==> src/rtl/core_pkg.sv <==
// ---------------------------------------------------------------------------
// core_pkg
// Shared types and sizes for the execute stage.
//   XLEN        : datapath width, from `INSTRUCTION_WIDTH
//   REG_ADDR_W  : register address width, from `NUM_REGS_BIT_COUNT
//   alu_op_e    : 4-bit operation code; codes above ALU_MUL are undefined
//   exec_state_e: execute unit control states
// ---------------------------------------------------------------------------
`ifndef INSTRUCTION_WIDTH
`define INSTRUCTION_WIDTH 32
`endif
`ifndef NUM_REGS_BIT_COUNT
`define NUM_REGS_BIT_COUNT 5
`endif

package core_pkg;

    localparam int XLEN        = `INSTRUCTION_WIDTH;
    localparam int REG_ADDR_W  = `NUM_REGS_BIT_COUNT;
    localparam int SHAMT_W     = $clog2(XLEN);
    localparam int MUL_COUNT_W = $clog2(XLEN);

    typedef enum logic [3:0] {
        ALU_ADD  = 4'd0,
        ALU_SUB  = 4'd1,
        ALU_AND  = 4'd2,
        ALU_OR   = 4'd3,
        ALU_XOR  = 4'd4,
        ALU_SLL  = 4'd5,
        ALU_SRL  = 4'd6,
        ALU_SRA  = 4'd7,
        ALU_SLT  = 4'd8,
        ALU_SLTU = 4'd9,
        ALU_MUL  = 4'd10
    } alu_op_e;

    typedef enum logic {
        ST_IDLE     = 1'b0,
        ST_MUL_BUSY = 1'b1
    } exec_state_e;

    // The multiply is the only operation that leaves the single-cycle path.
    function automatic logic isMulOp(input alu_op_e op);
        return op == ALU_MUL;
    endfunction

endpackage

==> src/rtl/execute_unit_if.sv <==
// ---------------------------------------------------------------------------
// execute_unit_if
// Request and register-file write bundle of the execute unit.
//   Request side : in_valid, in_ready, in_op, in_rs1_data, in_rs2_data,
//                  in_rd_addr, flush
//   Status       : busy
//   Write port   : rd_write_en, rd_addr, rd_data
// master = issuing stage, slave = execute unit.
// ---------------------------------------------------------------------------
interface execute_unit_if;
    import core_pkg::*;

    logic                  in_valid;
    logic                  in_ready;
    alu_op_e               in_op;
    logic [XLEN-1:0]       in_rs1_data;
    logic [XLEN-1:0]       in_rs2_data;
    logic [REG_ADDR_W-1:0] in_rd_addr;
    logic                  flush;
    logic                  busy;
    logic                  rd_write_en;
    logic [REG_ADDR_W-1:0] rd_addr;
    logic [XLEN-1:0]       rd_data;

    modport master (
        output in_valid, in_op, in_rs1_data, in_rs2_data, in_rd_addr, flush,
        input  in_ready, busy, rd_write_en, rd_addr, rd_data
    );

    modport slave (
        input  in_valid, in_op, in_rs1_data, in_rs2_data, in_rd_addr, flush,
        output in_ready, busy, rd_write_en, rd_addr, rd_data
    );

endinterface

==> src/rtl/iterative_multiplier.sv <==
// ---------------------------------------------------------------------------
// iterative_multiplier
// Shift-add multiplier, one partial product per cycle, XLEN iterations.
//   clk, rst_n      : clock, async active-low reset
//   start_i         : load operands (one-cycle pulse)
//   flush_i         : abandon the current product
//   multiplicand_i  : operand A, sampled on start
//   multiplier_i    : operand B, sampled on start
//   done_o          : high during the final iteration cycle
//   product_o       : low XLEN bits of A*B, valid while done_o is high
// ---------------------------------------------------------------------------
module iterative_multiplier
    import core_pkg::*;
(
    input  logic            clk,
    input  logic            rst_n,
    input  logic            start_i,
    input  logic            flush_i,
    input  logic [XLEN-1:0] multiplicand_i,
    input  logic [XLEN-1:0] multiplier_i,
    output logic            done_o,
    output logic [XLEN-1:0] product_o
);

    localparam logic [MUL_COUNT_W-1:0] LAST_STEP = MUL_COUNT_W'(XLEN - 1);

    logic                   active_q;
    logic [MUL_COUNT_W-1:0] count_q;
    logic [XLEN-1:0]        acc_q;
    logic [XLEN-1:0]        mcand_q;
    logic [XLEN-1:0]        mplier_q;
    logic [XLEN-1:0]        accSum_d;

    // Partial-product accumulate for the current iteration. The product is
    // taken from this sum rather than acc_q so the result is available in the
    // last iteration cycle itself, giving exactly XLEN cycles of latency.
    always_comb begin
        accSum_d = acc_q;
        if (mplier_q[0]) begin
            accSum_d = acc_q + mcand_q;
        end
    end

    assign done_o    = active_q && (count_q == LAST_STEP);
    assign product_o = accSum_d;

    // Iteration registers: the multiplicand walks left, the multiplier walks
    // right, and bits shifted past XLEN are dropped since only the low half
    // of the product is kept.
    always_ff @(posedge clk or negedge rst_n) begin
        if (!rst_n) begin
            active_q <= 1'b0;
            count_q  <= '0;
            acc_q    <= '0;
            mcand_q  <= '0;
            mplier_q <= '0;
        end else if (flush_i) begin
            active_q <= 1'b0;
            count_q  <= '0;
        end else if (start_i) begin
            active_q <= 1'b1;
            count_q  <= '0;
            acc_q    <= '0;
            mcand_q  <= multiplicand_i;
            mplier_q <= multiplier_i;
        end else if (active_q) begin
            acc_q    <= accSum_d;
            mcand_q  <= mcand_q << 1;
            mplier_q <= mplier_q >> 1;
            if (count_q == LAST_STEP) begin
                active_q <= 1'b0;
                count_q  <= '0;
            end else begin
                count_q  <= count_q + 1'b1;
            end
        end
    end

endmodule

==> src/rtl/execute_unit.sv <==
// ---------------------------------------------------------------------------
// execute_unit
// Integer execute stage: single-cycle ALU ops and an iterative multiply,
// writing one result per accepted request to the register-file write port.
//   clk, rst_n : clock, async active-low reset
//   bus        : execute_unit_if.slave
//                request  in_valid/in_ready, in_op, in_rs1_data,
//                         in_rs2_data, in_rd_addr, flush
//                status   busy (multiply in flight)
//                write    rd_write_en strobe, rd_addr, rd_data
// ---------------------------------------------------------------------------
module execute_unit
    import core_pkg::*;
(
    input  logic          clk,
    input  logic          rst_n,
    execute_unit_if.slave bus
);

    exec_state_e           state_q, state_d;
    logic                  wrEn_q, wrEn_d;
    logic [REG_ADDR_W-1:0] wrAddr_q, wrAddr_d;
    logic [XLEN-1:0]       wrData_q, wrData_d;
    logic [REG_ADDR_W-1:0] mulAddr_q, mulAddr_d;
    logic                  accept;
    logic                  mulStart;
    logic                  mulDone;
    logic [XLEN-1:0]       mulProduct;
    logic [XLEN-1:0]       aluResult;
    logic [SHAMT_W-1:0]    shamt;

    iterative_multiplier u_mul (
        .clk            (clk),
        .rst_n          (rst_n),
        .start_i        (mulStart),
        .flush_i        (bus.flush),
        .multiplicand_i (bus.in_rs1_data),
        .multiplier_i   (bus.in_rs2_data),
        .done_o         (mulDone),
        .product_o      (mulProduct)
    );

    assign shamt  = bus.in_rs2_data[SHAMT_W-1:0];
    assign accept = bus.in_valid && (state_q == ST_IDLE) && !bus.flush;

    // Single-cycle result straight from the request operands; undefined
    // codes (and MUL, which never uses this path) produce zero.
    always_comb begin
        aluResult = '0;
        case (bus.in_op)
            ALU_ADD:  aluResult = bus.in_rs1_data + bus.in_rs2_data;
            ALU_SUB:  aluResult = bus.in_rs1_data - bus.in_rs2_data;
            ALU_AND:  aluResult = bus.in_rs1_data & bus.in_rs2_data;
            ALU_OR:   aluResult = bus.in_rs1_data | bus.in_rs2_data;
            ALU_XOR:  aluResult = bus.in_rs1_data ^ bus.in_rs2_data;
            ALU_SLL:  aluResult = bus.in_rs1_data << shamt;
            ALU_SRL:  aluResult = bus.in_rs1_data >> shamt;
            ALU_SRA:  aluResult = $signed(bus.in_rs1_data) >>> shamt;
            ALU_SLT:  aluResult = {{(XLEN-1){1'b0}},
                                   $signed(bus.in_rs1_data) < $signed(bus.in_rs2_data)};
            ALU_SLTU: aluResult = {{(XLEN-1){1'b0}},
                                   bus.in_rs1_data < bus.in_rs2_data};
            default:  aluResult = '0;
        endcase
    end

    // Control: flush wins over everything and also suppresses the multiply
    // write if it lands in the final iteration cycle. Write address/data only
    // change when a strobe is produced, so they hold between writes.
    always_comb begin
        state_d   = state_q;
        wrEn_d    = 1'b0;
        wrAddr_d  = wrAddr_q;
        wrData_d  = wrData_q;
        mulAddr_d = mulAddr_q;
        mulStart  = 1'b0;
        if (bus.flush) begin
            state_d = ST_IDLE;
        end else begin
            case (state_q)
                ST_IDLE: begin
                    if (accept) begin
                        if (isMulOp(bus.in_op)) begin
                            state_d   = ST_MUL_BUSY;
                            mulStart  = 1'b1;
                            mulAddr_d = bus.in_rd_addr;
                        end else begin
                            wrEn_d   = 1'b1;
                            wrAddr_d = bus.in_rd_addr;
                            wrData_d = aluResult;
                        end
                    end
                end
                ST_MUL_BUSY: begin
                    if (mulDone) begin
                        state_d  = ST_IDLE;
                        wrEn_d   = 1'b1;
                        wrAddr_d = mulAddr_q;
                        wrData_d = mulProduct;
                    end
                end
                default: state_d = ST_IDLE;
            endcase
        end
    end

    // State and write-port registers.
    always_ff @(posedge clk or negedge rst_n) begin
        if (!rst_n) begin
            state_q   <= ST_IDLE;
            wrEn_q    <= 1'b0;
            wrAddr_q  <= '0;
            wrData_q  <= '0;
            mulAddr_q <= '0;
        end else begin
            state_q   <= state_d;
            wrEn_q    <= wrEn_d;
            wrAddr_q  <= wrAddr_d;
            wrData_q  <= wrData_d;
            mulAddr_q <= mulAddr_d;
        end
    end

    assign bus.in_ready    = (state_q == ST_IDLE);
    assign bus.busy        = (state_q == ST_MUL_BUSY);
    assign bus.rd_write_en = wrEn_q;
    assign bus.rd_addr     = wrAddr_q;
    assign bus.rd_data     = wrData_q;

endmodule

==> src/flat_wrapper.sv <==
// flat-port wrapper written by rule: the top's interface ports become plain ports
module execute_unit_flat import core_pkg::*;
  (clk, rst_n, bus_in_valid, bus_in_op, bus_in_rs1_data, bus_in_rs2_data, bus_in_rd_addr, bus_flush, bus_in_ready, bus_busy, bus_rd_write_en, bus_rd_addr, bus_rd_data);
  execute_unit_if bus_i ();
  input  logic clk;
  input  logic rst_n;
  input wire logic [$bits(bus_i.in_valid)-1:0] bus_in_valid;
  input wire logic [$bits(bus_i.in_op)-1:0] bus_in_op;
  input wire logic [$bits(bus_i.in_rs1_data)-1:0] bus_in_rs1_data;
  input wire logic [$bits(bus_i.in_rs2_data)-1:0] bus_in_rs2_data;
  input wire logic [$bits(bus_i.in_rd_addr)-1:0] bus_in_rd_addr;
  input wire logic [$bits(bus_i.flush)-1:0] bus_flush;
  output wire logic [$bits(bus_i.in_ready)-1:0] bus_in_ready;
  output wire logic [$bits(bus_i.busy)-1:0] bus_busy;
  output wire logic [$bits(bus_i.rd_write_en)-1:0] bus_rd_write_en;
  output wire logic [$bits(bus_i.rd_addr)-1:0] bus_rd_addr;
  output wire logic [$bits(bus_i.rd_data)-1:0] bus_rd_data;
  assign bus_i.in_valid = bus_in_valid;
  assign bus_i.in_op = bus_in_op;
  assign bus_i.in_rs1_data = bus_in_rs1_data;
  assign bus_i.in_rs2_data = bus_in_rs2_data;
  assign bus_i.in_rd_addr = bus_in_rd_addr;
  assign bus_i.flush = bus_flush;
  assign bus_in_ready = bus_i.in_ready;
  assign bus_busy = bus_i.busy;
  assign bus_rd_write_en = bus_i.rd_write_en;
  assign bus_rd_addr = bus_i.rd_addr;
  assign bus_rd_data = bus_i.rd_data;
  execute_unit u_core (.clk(clk), .rst_n(rst_n), .bus(bus_i));
endmodule
==> config.mk <==
export PLATFORM = asap7
export DESIGN_NAME = execute_unit_flat
export DESIGN_NICKNAME = d
export VERILOG_FILES = /design/src/rtl/core_pkg.sv /design/src/rtl/execute_unit_if.sv /design/src/rtl/iterative_multiplier.sv /design/src/rtl/execute_unit.sv /design/src/flat_wrapper.sv
export SDC_FILE = /design/constraint.sdc
export NUM_CORES = 1
export LEC_CHECK = 0
export BUFFER_PORTS_ARGS = -buffer_cell BUFx2_ASAP7_75t_R
export CAP_MARGIN = 10
export CORE_ASPECT_RATIO = 0.8
export CORE_MARGIN = 2
export CORE_UTILIZATION = 35
export CORNER = BC
export CTS_BUF_LIST = BUFx2_ASAP7_75t_R
export CTS_CLUSTER_SIZE = 12
export DETAILED_ROUTE_END_ITERATION = 16
export RECOVER_POWER = 100
export SETUP_SLACK_MARGIN = 40.0
export SYNTH_ARGS = -nofsm -noshare
export SYNTH_HDL_FRONTEND = slang
export SYNTH_HIERARCHICAL = 1
export SYNTH_MINIMUM_KEEP_SIZE = 0
export SYNTH_SLANG_ARGS = --single-unit
==> constraint.sdc <==
# times in ps, capacitances in fF
create_clock -name clk -period 317 [get_ports clk]
set_input_delay 0 -clock clk [delete_from_list [all_inputs] [get_ports clk]]
set_output_delay 0 -clock clk [all_outputs]
set_load 10 [all_outputs]
==> results.txt, run 1 <==
----------------------------------------------------
[Detailed routing]
  Final routed wire length divided by cell count ... 3.256 um
  Top layer in use ... M6
  Total length of routed M3 wires ... 4.785 mm
  Antenna viol nets, final ... 0
  Number of DRC violations after detailed routing ... 0
  Length of routed M4 wiring ... 1.978 mm
  Vias per Instance ... 8.700
  Iteration count of the initial detailed-routing pass ... 4
  Drt first-iter violations ... 945
  Via count of the routed design ... 29810
  Wire length the detailed router placed on M2 ... 4.189 mm
  WL final ... 11.16 mm

[Pwr]
  Worst voltage drop across the vdd grid ... about 6 mV
  Static Leak ... 240.9 nW
  Ratio of total power to cell area ... 13600 nW/um^2

[Finish]
  Layout cell share with drive strength beyond 1 ... 48.68%
  Footprint of the multi-input gates ... 233.6 um^2
  FF/Latch Area ... 55.35 um^2
  Antenna Cells ... 0
  Number of inserted filler cells in the final layout ... 4642
  Nets@finish ... 3245
  Signed area change from the synthesized netlist to the final layout ... 13.37%
  Fin util ... 40.11%

[Clock network]
  Clk sink count ... 146
  Maximum buffer depth of the clock tree ... 2
  Clock latency on the worst-skew pair ... 69 ps
  Num CTS Buffers ... 17
  H-tree levels ... 4
  CTS tree ... built
  Reg clk slew, reported paths ... 39 ps
  Root cell of the clock tree ... BUFx2_ASAP7_75t_R

[Flow run]
  Maximum Capacitance Violations ... 0

[Critical path]
  Startpoint kind of the worst setup timing path ... register
  Endpoint required time on the critical path ... 370 ps
  Endpoint kind of the worst setup timing path ... register
  Reg-to-reg setup timing slack ... -2 ps
  Critical R2R Launch ... u_core/u_mul/mcand_q[1]$_DFFE_PN0P_
  R2R Path End ... u_core/bus.rd_data[27]$_DFFE_PN0P_
  Endpoint arrival time on the critical path ... 372 ps
  Classification of the worst setup path ... register to register
  Biggest fanout along the worst timing path ... 4
  Worst-case reg-to-reg path depth ... 11

[Floorplan]
  Row count ... 99
  Core area ... ~900 um^2
  Die Y ... 30.95 um
  Io pins ... 117
  Initial standard-cell utilization of the core ... 35.38%
  Die width ... 37.68 um
  Die Footprint ... 1166 um^2

[Run status]
  Violations in the final reports ... setup timing
  Result of the run ... finished, violations left

[STA]
  Maximum achievable frequency ... 3.137 GHz
  Unrepaired setup endpoints after global routing ... yes
  Number of setup violations in the final report ... 1
  Period utilisation layout ... 100.6%
  Number of hold-slack violations in the final timing report ... 0
  Least setup slack across all paths after layout ... -1.775 ps
  Max Slew Vio Count ... 0
  Setup Skew ... 7.097 ps
  Slew HR ... 33.56%
  Worst-Margin Slew ... around 210 ps
  Post-layout minimum cycle time ... 318.8 ps

[Global route]
  Congestion Overflow GR ... 0
  Maximum number of pins on one net before global-route repair ... 73
  Total global-route track usage ... 10.85%
  Vias in the first global route ... 24380
  Global-route wire length before repair ... around 16 mm

[Yosys]
  Top flip-flop cell by instance count after synthesis ... DFFASRHQNx1_ASAP7_75t_R
  Share of async-settable or async-resettable flops after synthesis ... 100.0%
  Avg Synthesized Cell Area ... ~0.12 um^2
  Cell area after synthesis ... 317.6 um^2
  Synth warnings ... 34
  Top-count cell post-synth ... OA211x2_ASAP7_75t_R
  #FFs+latches synth ... 146
  Library cell occupying the most area in the post-synthesis netlist ... DFFASRHQNx1_ASAP7_75t_R
  Register area share after synthesis ... 17.42%
  Portion of synthesized cell area occupied by the leading cell type ... 17.42%
  List of most frequent post-synthesis cells ... 244 x OA211x2_ASAP7_75t_R, 238 x AO21x1_ASAP7_75t_R, 223 x NAND2x1_ASAP7_75t_R, 221 x BUFx2_ASAP7_75t_R, 191 x INVx1_ASAP7_75t_R
  Leading cell types by total area after synthesis ... DFFASRHQNx1_ASAP7_75t_R 17%, OA211x2_ASAP7_75t_R 9.0%, AO21x1_ASAP7_75t_R 6.6%
  Number of distinct standard cells referenced by the synthesized netlist ... 48
  Cells after Synth ... 2711

[Placement]
  Worst setup timing slack at the placement stage ... 1.921 ps
  IO buf count ... 116
  Routability cong. ... 0.6622
  DP Wirelength ... 8.683 mm

[Worst hold path]
  Hold WC Path Type ... input pin to asynchronous set/reset pin

----------------------------------------------------
[metal layers]
| metal | up-vias | track usage, % |
|---|---|---|
| M1 | 10440 | - |
| M2 | 16460 | 27.18 |
| M3 | 2743 | 19.26 |
| M4 | 157 | 5.468 |
| M5 | 4 | 1.261 |
| M6 | 0 | 0.1330 |
| M7 | - | 0 |
[cell families (layout without fill, tap and decap cells)]
group / count (synthesis) / count (layout) / synth area share [%]
adders and majority gates: 95 / 95 / 3.993
other: 2 / 146 / 0.02754
AOI/OAI and AO/OA: 986 / 986 / 36.25
buffers and inverters: 457 / 780 / 9.088
and+or+nand+nor: 845 / 845 / 24.07
DFF: 146 / 146 / 17.42
xor gates and xnor gates: 180 / 180 / 9.143
[layout make-up]
type                            count  share of cell area [%]
Clock buffer                       17                  0.3442
Clock inverter                     15                  0.9839
Inverter                          195                   2.401
Multi-Input combinational cell   2106                   64.86
Sequential cell                   146                   15.37
Tap cell                          248                   2.008
Tie cell                          146                   1.773
Timing Repair Buffer              553                   12.26
[cells in the final DEF, fill, tap and decap left out, types with 10 or more instances in the layout]
| cell | n |
|---|---|
| AND3x1_ASAP7_75t_R | 107 |
| AO22x1_ASAP7_75t_R | 13 |
| XNOR2x2_ASAP7_75t_R | 95 |
| OR2x2_ASAP7_75t_R | 74 |
| OA22x2_ASAP7_75t_R | 17 |
| NOR2x1_ASAP7_75t_R | 77 |
| AO21x2_ASAP7_75t_R | 10 |
| NAND2x1_ASAP7_75t_R | 221 |
| BUFx6f_ASAP7_75t_R | 15 |
| AOI21x1_ASAP7_75t_R | 107 |
| OAI22x1_ASAP7_75t_R | 14 |
| OA31x2_ASAP7_75t_R | 12 |
| XOR2x2_ASAP7_75t_R | 73 |
| TIEHIx1_ASAP7_75t_R | 146 |
| OAI21x1_ASAP7_75t_R | 69 |
| BUFx2_ASAP7_75t_R | 389 |
| BUFx3_ASAP7_75t_R | 163 |
| AOI211x1_ASAP7_75t_R | 26 |
| INVx1_ASAP7_75t_R | 188 |
| MAJx2_ASAP7_75t_R | 92 |
| OA211x2_ASAP7_75t_R | 244 |
| OR4x1_ASAP7_75t_R | 48 |
| XNOR2x1_ASAP7_75t_R | 12 |
| AND2x2_ASAP7_75t_R | 166 |
| DFFASRHQNx1_ASAP7_75t_R | 146 |
| OR3x1_ASAP7_75t_R | 90 |
| AO221x1_ASAP7_75t_R | 42 |
| AO32x1_ASAP7_75t_R | 24 |
| AND4x1_ASAP7_75t_R | 31 |
| AO21x1_ASAP7_75t_R | 232 |
| OA21x2_ASAP7_75t_R | 128 |
| AO31x2_ASAP7_75t_R | 15 |
[report_power, final]
| part | internal (mW) | total (mW) | switching (mW) |
|---|---|---|---|
| registers | 0.693 | 0.795 | 0.102 |
| logic | 1.83 | 3.64 | 1.81 |
| clock network | 0.123 | 0.461 | 0.338 |
[how the worst max path moves through the flow]
stage                                        start                            endpoint  cells past startpoint
6_report       u_core/u_mul/mcand_q[1]$_DFFE_PN0P_  u_core/bus.rd_data[27]$_DFFE_PN0P_                     11
5_1_grt        u_core/u_mul/mcand_q[0]$_DFFE_PN0P_  u_core/bus.rd_data[26]$_DFFE_PN0P_                     12
4_1_cts        u_core/u_mul/mcand_q[0]$_DFFE_PN0P_  u_core/bus.rd_data[26]$_DFFE_PN0P_                     12
3_5_place_dp     u_core/u_mul/acc_q[1]$_DFFE_PN0P_  u_core/bus.rd_data[26]$_DFFE_PN0P_                     12
3_3_place_gp     u_core/u_mul/acc_q[1]$_DFFE_PN0P_  u_core/bus.rd_data[26]$_DFFE_PN0P_                     12
2_1_floorplan  u_core/u_mul/mcand_q[1]$_DFFE_PN0P_  u_core/bus.rd_data[22]$_DFFE_PN0P_                     13
[through the flow]
stage | power [mW] | area, um^2 | std cells | TNS [ps] | hold slack [ps]
finish | 4.898 | 360.1 | 3426 | -1.775 | 2.257
global route | 5.028 | 360.1 | 3426 | -39.02 | 0.3196
CTS | 4.886 | 359.7 | 3412 | -4.025 | 0.1655
detailed placement | 4.225 | 335.5 | 3125 | 0 | 14.86
global placement | 4.222 | 335.5 | 3125 | 0 | 14.64
floorplan | 3.727 | 325.1 | 2855 | 0 | -16.90
[state kept, by name, summed over array words and instances (netlist names)]
register and count:
u_core/bus.rd_data 32, u_core/u_mul/acc_q 32, u_core/u_mul/mcand_q 32, u_core/u_mul/mplier_q 32, u_core/bus.rd_addr 5, u_core/mulAddr_q 5, u_core/u_mul/count_q 5, u_core/bus.busy 1
u_core/bus.rd_write_en 1, u_core/u_mul/active_q 1
[worst max-delay path, cell delays in order (launching register included)]
cell and delay, ps:
DFFASRHQNx1_ASAP7_75t_R 52, BUFx2_ASAP7_75t_R 20, OA222x2_ASAP7_75t_R 22, OR5x1_ASAP7_75t_R 35
AO211x2_ASAP7_75t_R 23, AND2x2_ASAP7_75t_R 20, OR3x1_ASAP7_75t_R 28, OR4x1_ASAP7_75t_R 32
NAND2x1_ASAP7_75t_R 15, XNOR2x2_ASAP7_75t_R 23, OA21x2_ASAP7_75t_R 14, AO22x1_ASAP7_75t_R 15
[repair_timing]
| action | in CTS | in global routing |
|---|---|---|
| resized for setup | 13 | 5 |
| hold buffers | 226 | 3 |
| hold endpoints to repair | 247 | 3 |
| setup endpoints to repair | 36 | 57 |
| pin swaps | 53 | 30 |
| setup buffers | 29 | 10 |
| gates cloned | 0 | 1 |
Power figures use the tool's default switching activity.
==> inputs of run 2 (changes only) <==
Settings changed: RECOVER_POWER 100 to not set.
==> run 2 against run 1 <==
Against the previous run: the flow now finishes without violations; combinational power grew 2%; sequential share of layout area is essentially flat; first-iteration DRC count shrank 9.7%; clock skew shrank 0.10 ps; sequential cell count is the same; critical path depth grew 1; die area is the same.
==> results.txt, run 2 (same netlist as run 1, synthesis figures left out) <==
----------------------------------------------------
[Run status]
  Result of the run ... complete, no violations

[Detailed routing]
  Antenna viol nets, final ... 0
  Wire length the detailed router placed on M2 ... 4.255 mm
  Via count of the routed design ... 29790
  Length of routed M4 wiring ... 1.910 mm
  Drt first-iter violations ... 853
  Vias per Instance ... 8.694
  Final routed wire length divided by cell count ... between 3 and 4 um
  WL final ... 11.17 mm
  Total length of routed M3 wires ... 4.803 mm
  Number of DRC violations after detailed routing ... 0
  Iteration count of the initial detailed-routing pass ... 4

[Critical path]
  Endpoint arrival time on the critical path ... around 370 ps
  Endpoint kind of the worst setup timing path ... register
  Biggest fanout along the worst timing path ... 4
  Endpoint required time on the critical path ... between 300 and 400 ps
  Startpoint kind of the worst setup timing path ... register
  Classification of the worst setup path ... register to register

[Clock network]
  Clk sink count ... around 150
  Root cell of the clock tree ... BUFx2_ASAP7_75t_R
  Maximum buffer depth of the clock tree ... 2
  CTS tree ... built
  H-tree levels ... 4
  Reg clk slew, reported paths ... between 30 and 40 ps
  Clock latency on the worst-skew pair ... 69 ps
  Num CTS Buffers ... 17

[Flow run]
  Maximum Capacitance Violations ... 0

[Global route]
  GR M3 Demand/Resource ... between 10% and 20%
  GRT M4 Usage ... 5.468%
  Vias in the first global route ... about 24000
  Congestion Overflow GR ... 0
  Global Route M2 Usage ... 27.18%
  Most used routing layer in global routing ... M2
  Total global-route track usage ... between 10% and 20%
  Maximum number of pins on one net before global-route repair ... 73
  Global-route wire length before repair ... 15.68 mm

[Finish]
  Antenna Cells ... 0
  Number of inserted filler cells in the final layout ... 4632
  Layout cell share with drive strength beyond 1 ... 48.80%
  Fin util ... 40.23%
  Most common cell after layout, fill and taps aside ... BUFx2_ASAP7_75t_R
  Total non-filler cell area in the finished layout ... 361.2 um^2
  Commonest cells after routing, fill and taps aside ... 360 x BUFx2_ASAP7_75t_R, 244 x OA211x2_ASAP7_75t_R, 231 x AO21x1_ASAP7_75t_R
  Signed area change from the synthesized netlist to the final layout ... 13.70%
  Nets@finish ... approximately 3200

[STA]
  Worst-Margin Slew ... 160.9 ps
  Least setup slack across all paths after layout ... about 1.6 ps
  Number of setup violations in the final report ... 0
  Slew HR ... 49.71%
  Post-layout minimum cycle time ... 315.4 ps
  Total negative slack ... 0 ps
  Maximum achievable frequency ... 3.171 GHz
  Max Slew Vio Count ... 0
  Period utilisation layout ... between 90% and 100%
  Unrepaired setup endpoints after global routing ... yes
  Number of hold-slack violations in the final timing report ... 0
  Setup Skew ... 6.992 ps

[Placement]
  Post-detailed-placement cell area ... 335.5 um^2
  Routability cong. ... 0.6622
  Worst setup timing slack at the placement stage ... between 1.5 and 2 ps
  DP Wirelength ... around 8.7 mm
  IO buf count ... 116

[Floorplan]
  Row count ... 99
  Initial standard-cell utilization of the core ... 35.38%
  Io pins ... 117
  Core area ... roughly 900 um^2
  Die Footprint ... about 1200 um^2
  Die Y ... slightly above 30 um
  Die width ... between 30 and 40 um

[Pwr]
  Worst voltage drop across the vdd grid ... 6.330 mV
  Ratio of total power to cell area ... 13790 nW/um^2
  Total chip power ... 4.980 mW
  Static Leak ... 242.7 nW

[Worst hold path]
  Hold WC Path Type ... input pin to asynchronous set/reset pin

----------------------------------------------------
-- run 2: per-layer routing --
metal  vias up  share of wire, %
M7           -                 0
M6           2              0.14
M5           6               1.7
M4         181                17
M3        2581                43
M2       16580                38
M1       10440                 -
-- run 2: what timing repair did --
action                                 CTS  global route
setup endpoints to repair               36            57
setup buffers                           29            10
gates resized for setup                 13             5
endpoints found under the hold margin  247             3
pin swaps                               53            30
cloned                                   0             1
hold buffers                           226             3
-- run 2: through the flow --
| stage | cells | hold slack (ps) |
|---|---|---|
| finish | 3426 | 1.980 |
| CTS | 3412 | 0.1655 |
| global placement | 3125 | 14.64 |
| global route | 3426 | 0.3196 |
| detailed placement | 3125 | 14.86 |
| floorplan | 2855 | -16.90 |
-- run 2: power by group --
| group | switching (mW) | leakage [nW] | internal [mW] |
|---|---|---|---|
| clock | 0.338 | 2.10 | 0.123 |
| combinational | 1.83 | 223 | 1.89 |
| sequential | 0.102 | 17.2 | 0.692 |
| total | 2.27 | 243 | 2.71 |
-- run 2: area by class of cell --
type | count | area [um^2] | area share (%)
well taps | 248 | 7.232 | 2.002
clock buffers | 17 | 1.239 | 0.3431
inverters | 195 | 8.661 | 2.398
multi-input cells | 2106 | 233.8 | 64.73
flip-flops and latches | 146 | 55.35 | 15.32
clock inverters | 15 | 3.543 | 0.9810
tie cells | 146 | 6.386 | 1.768
repair buffers | 553 | 44.96 | 12.45
-- run 2: worst max-delay path: stages (launching register included) --
cell and delay (ps):
DFFASRHQNx1_ASAP7_75t_R 51, NOR2x1_ASAP7_75t_R 15, FAx1_ASAP7_75t_R 25, AOI22x1_ASAP7_75t_R 23, AOI211x1_ASAP7_75t_R 19, OR4x2_ASAP7_75t_R 40, AOI211x1_ASAP7_75t_R 13, OR3x1_ASAP7_75t_R 18
XOR2x2_ASAP7_75t_R 27, OR2x2_ASAP7_75t_R 15, XNOR2x2_ASAP7_75t_R 21, OA21x2_ASAP7_75t_R 14, AO22x1_ASAP7_75t_R 15
-- run 2: path summary, 6_finish.rpt --
kind	cells past startpoint	slack [ps]	endpoint	from
min in group clk	7	6	u_core/u_mul/mplier_q[5]$_DFFE_PN0P_	bus_in_rs2_data[5]
max in group asynchronous	7	189	u_core/u_mul/mplier_q[6]$_DFFE_PN0P_	rst_n
min	6	2	u_core/u_mul/mcand_q[25]$_DFFE_PN0P_	rst_n
max reg2reg	12	2	u_core/bus.rd_data[26]$_DFFE_PN0P_	u_core/u_mul/mcand_q[0]$_DFFE_PN0P_
min reg2reg	1	39	u_core/bus.rd_data[19]$_DFFE_PN0P_	u_core/bus.rd_data[19]$_DFFE_PN0P_
max	12	2	u_core/bus.rd_data[26]$_DFFE_PN0P_	u_core/u_mul/mcand_q[0]$_DFFE_PN0P_
==> inputs of run 3 (changes only) <==
Settings changed: CORE_ASPECT_RATIO 0.8 to 1.4.
==> run 3 against run 2 <==
Against the previous run: via count down 0.97%; power up 1.3%; sequential power about the same; critical path depth unchanged; first-iteration DRC count down 1.8%; sequential share of layout area down 0.30 points; utilization up 0.80 points; critical path type unchanged; clock skew up 0.75 ps; sequential cell count unchanged; final cell count up 4.0%; clock power down 0.9%.
==> results.txt, run 3 (same netlist as run 1, synthesis figures left out) <==
----------------------------------------------------
[Finish]
  Most common cell after layout, fill and taps aside ... BUFx2_ASAP7_75t_R
  Antenna Cells ... 0
  Number of inserted filler cells in the final layout ... 4784
  Fin util ... 41.02%
  Nets@finish ... 3303
  Number of standard cells in the final layout excluding fillers ... 3564
  Commonest cells after routing, fill and taps aside ... 399 x BUFx2_ASAP7_75t_R, 244 x OA211x2_ASAP7_75t_R, 232 x AO21x1_ASAP7_75t_R
  Layout cell share with drive strength beyond 1 ... roughly half
  Signed area change from the synthesized netlist to the final layout ... 15.94%
  FF/Latch Area ... 55.35 um^2
  Footprint of the multi-input gates ... ~230 um^2

[Placement]
  IO buf count ... 116
  DP Wirelength ... slightly below 9 mm
  Cell count after placement ... 3219
  Routability cong. ... around 0.64

[Critical path]
  Endpoint kind of the worst setup timing path ... register
  Endpoint arrival time on the critical path ... 373 ps
  Library cell contributing the largest single delay on the critical path ... DFFASRHQNx1_ASAP7_75t_R
  Startpoint kind of the worst setup timing path ... register
  R2R Path End ... u_core/bus.rd_data[26]$_DFFE_PN0P_
  Endpoint required time on the critical path ... 374 ps
  Biggest fanout along the worst timing path ... 4
  Worst-case reg-to-reg path depth ... 12
  CP peak stage delay ... 51 ps
  Classification of the worst setup path ... register to register
  Critical R2R Launch ... u_core/u_mul/acc_q[0]$_DFFE_PN0P_
  Reg-to-reg setup timing slack ... 0.4 ps
  Cell repeated most along the worst path ... AOI211x1_ASAP7_75t_R
  Sequence of cells on the critical path ... NOR2x1, FAx1, OAI21x1, AOI211x1, OR4x2, AOI211x1, OR3x1, XOR2x2, OR2x2, XNOR2x2, OA21x2, AO22x1

[Detailed routing]
  Wire length the detailed router placed on M2 ... 3.445 mm
  Total length of routed M3 wires ... 6.008 mm
  Drt first-iter violations ... 838
  Number of DRC violations after detailed routing ... 0
  Vias per Instance ... around 8.3
  Length of routed M4 wiring ... around 960 um
  Iteration count of the initial detailed-routing pass ... 4
  Final routed wire length divided by cell count ... 3.130 um
  Via count of the routed design ... 29500
  WL final ... 11.16 mm
  Antenna viol nets, final ... 0

[STA]
  Maximum achievable frequency ... 3.159 GHz
  Slew HR ... 49.18%
  Post-layout minimum cycle time ... 316.6 ps
  Setup Skew ... 7.747 ps
  Total negative slack ... 0 ps
  Worst-Margin Slew ... 162.6 ps
  Number of hold-slack violations in the final timing report ... 0
  Period utilisation layout ... 99.87%
  Number of setup violations in the final report ... 0
  Smallest hold slack ... 8.643 ps
  Unrepaired setup endpoints after global routing ... yes
  Max Slew Vio Count ... 0

[Clock network]
  Clock latency on the worst-skew pair ... around 70 ps
  Reg clk slew, reported paths ... roughly 40 ps
  Clk sink count ... roughly 150
  H-tree levels ... 4
  Root cell of the clock tree ... BUFx2_ASAP7_75t_R
  Maximum buffer depth of the clock tree ... 2
  Num CTS Buffers ... 17
  CTS tree ... built

[Floorplan]
  Die width ... 29.46 um
  Row count ... about 130
  Core area ... 897.7 um^2
  Die Y ... 39.64 um
  Io pins ... approximately 120
  Die Footprint ... 1168 um^2
  Initial standard-cell utilization of the core ... 35.38%

[Pwr]
  Static Leak ... 247.4 nW
  Worst voltage drop across the vdd grid ... 5.377 mV
  Ratio of total power to cell area ... 13700 nW/um^2

[Global route]
  Total global-route track usage ... a little over a tenth
  Global-route wire length before repair ... 15.70 mm
  Vias in the first global route ... 25500
  Congestion Overflow GR ... 0
  Maximum number of pins on one net before global-route repair ... just over 60

[Flow run]
  Maximum Capacitance Violations ... 0

[Worst hold path]
  Hold WC Path Type ... input pin to asynchronous set/reset pin

[Run status]
  Result of the run ... complete, no violations

----------------------------------------------------
==> run 3: cell types whose count changed in the layout (fill, tap and decap cells not counted), moves of 2 or more <==
cell | previous run | this run
BUFx2_ASAP7_75t_R | 360 | 399
BUFx3_ASAP7_75t_R | 185 | 196
BUFx6f_ASAP7_75t_R | 22 | 32
INVx2_ASAP7_75t_R | 8 | 11
INVx3_ASAP7_75t_R | 3 | 1
INVx5_ASAP7_75t_R | 1 | 3
==> run 3: final cells by class <==
type,count,share of cell area [%]
clock buffer,17,0.3365
inverter,195,2.352
sequential,146,15.03
clock inverter,15,0.9106
tie,146,1.734
tap,328,2.597
multi-input combinational,2106,63.48
timing repair buffer,611,13.56
==> run 3: what timing repair did <==
action / in CTS / in global routing
setup buffers: 30 / 15
gates resized for setup: 15 / 4
pin swaps: 54 / 34
hold endpoints to repair: 253 / 5
hold buffers: 263 / 5
setup endpoints to repair: 41 / 51
==> run 3: through the flow <==
stage / setup slack (ps) / power [mW] / area [um^2]
2_1_floorplan: 8.439 / 3.727 / 325.1
3_3_place_gp: 1.582 / 4.251 / 339.4
3_5_place_dp: -0.02787 / 4.252 / 339.4
4_1_cts: -0.3482 / 4.928 / 366.3
5_1_grt: -8.923 / 5.175 / 368.3
6_report: 0.4081 / 5.044 / 368.3
==> run 3: how the worst max path moves through the flow <==
stage                                                    from                                 end  slack (ps)  cells after the start
after global placement      u_core/u_mul/acc_q[1]$_DFFE_PN0P_  u_core/bus.rd_data[26]$_DFFE_PN0P_           2                     12
after global routing        u_core/u_mul/acc_q[0]$_DFFE_PN0P_  u_core/bus.rd_data[26]$_DFFE_PN0P_          -9                     12
after floorplan           u_core/u_mul/mcand_q[1]$_DFFE_PN0P_  u_core/bus.rd_data[22]$_DFFE_PN0P_           8                     13
final                       u_core/u_mul/acc_q[0]$_DFFE_PN0P_  u_core/bus.rd_data[26]$_DFFE_PN0P_         0.4                     12
after detailed placement    u_core/u_mul/acc_q[0]$_DFFE_PN0P_  u_core/bus.rd_data[26]$_DFFE_PN0P_       -0.03                     12
after CTS                   u_core/u_mul/acc_q[0]$_DFFE_PN0P_  u_core/bus.rd_data[26]$_DFFE_PN0P_        -0.3                     12
==> run 3: report_power, final <==
| part | switching, mW | internal [mW] | total, mW | leakage [nW] |
|---|---|---|---|---|
| logic | 1.84 | 1.95 | 3.79 | 228 |
| registers | 0.102 | 0.692 | 0.794 | 17.2 |
| clock network | 0.335 | 0.122 | 0.457 | 2.07 |
==> run 3: critical path: cells and delay by family, from the launching register on <==
family | cells | cell delay, ps
AOI/OAI and AO/OA | 5 | 83
adders and majority gates | 1 | 26
DFF | 1 | 51
and+or+nand+nor | 4 | 89
xor gates and xnor gates | 2 | 48
==> run 3: per-layer routing <==
metal	GRT usage (%)	share of wire, %
M7	0	0
M6	0	0
M2	21.11	31
M3	25.20	54
M5	4.689	6.6
M4	1.874	8.6
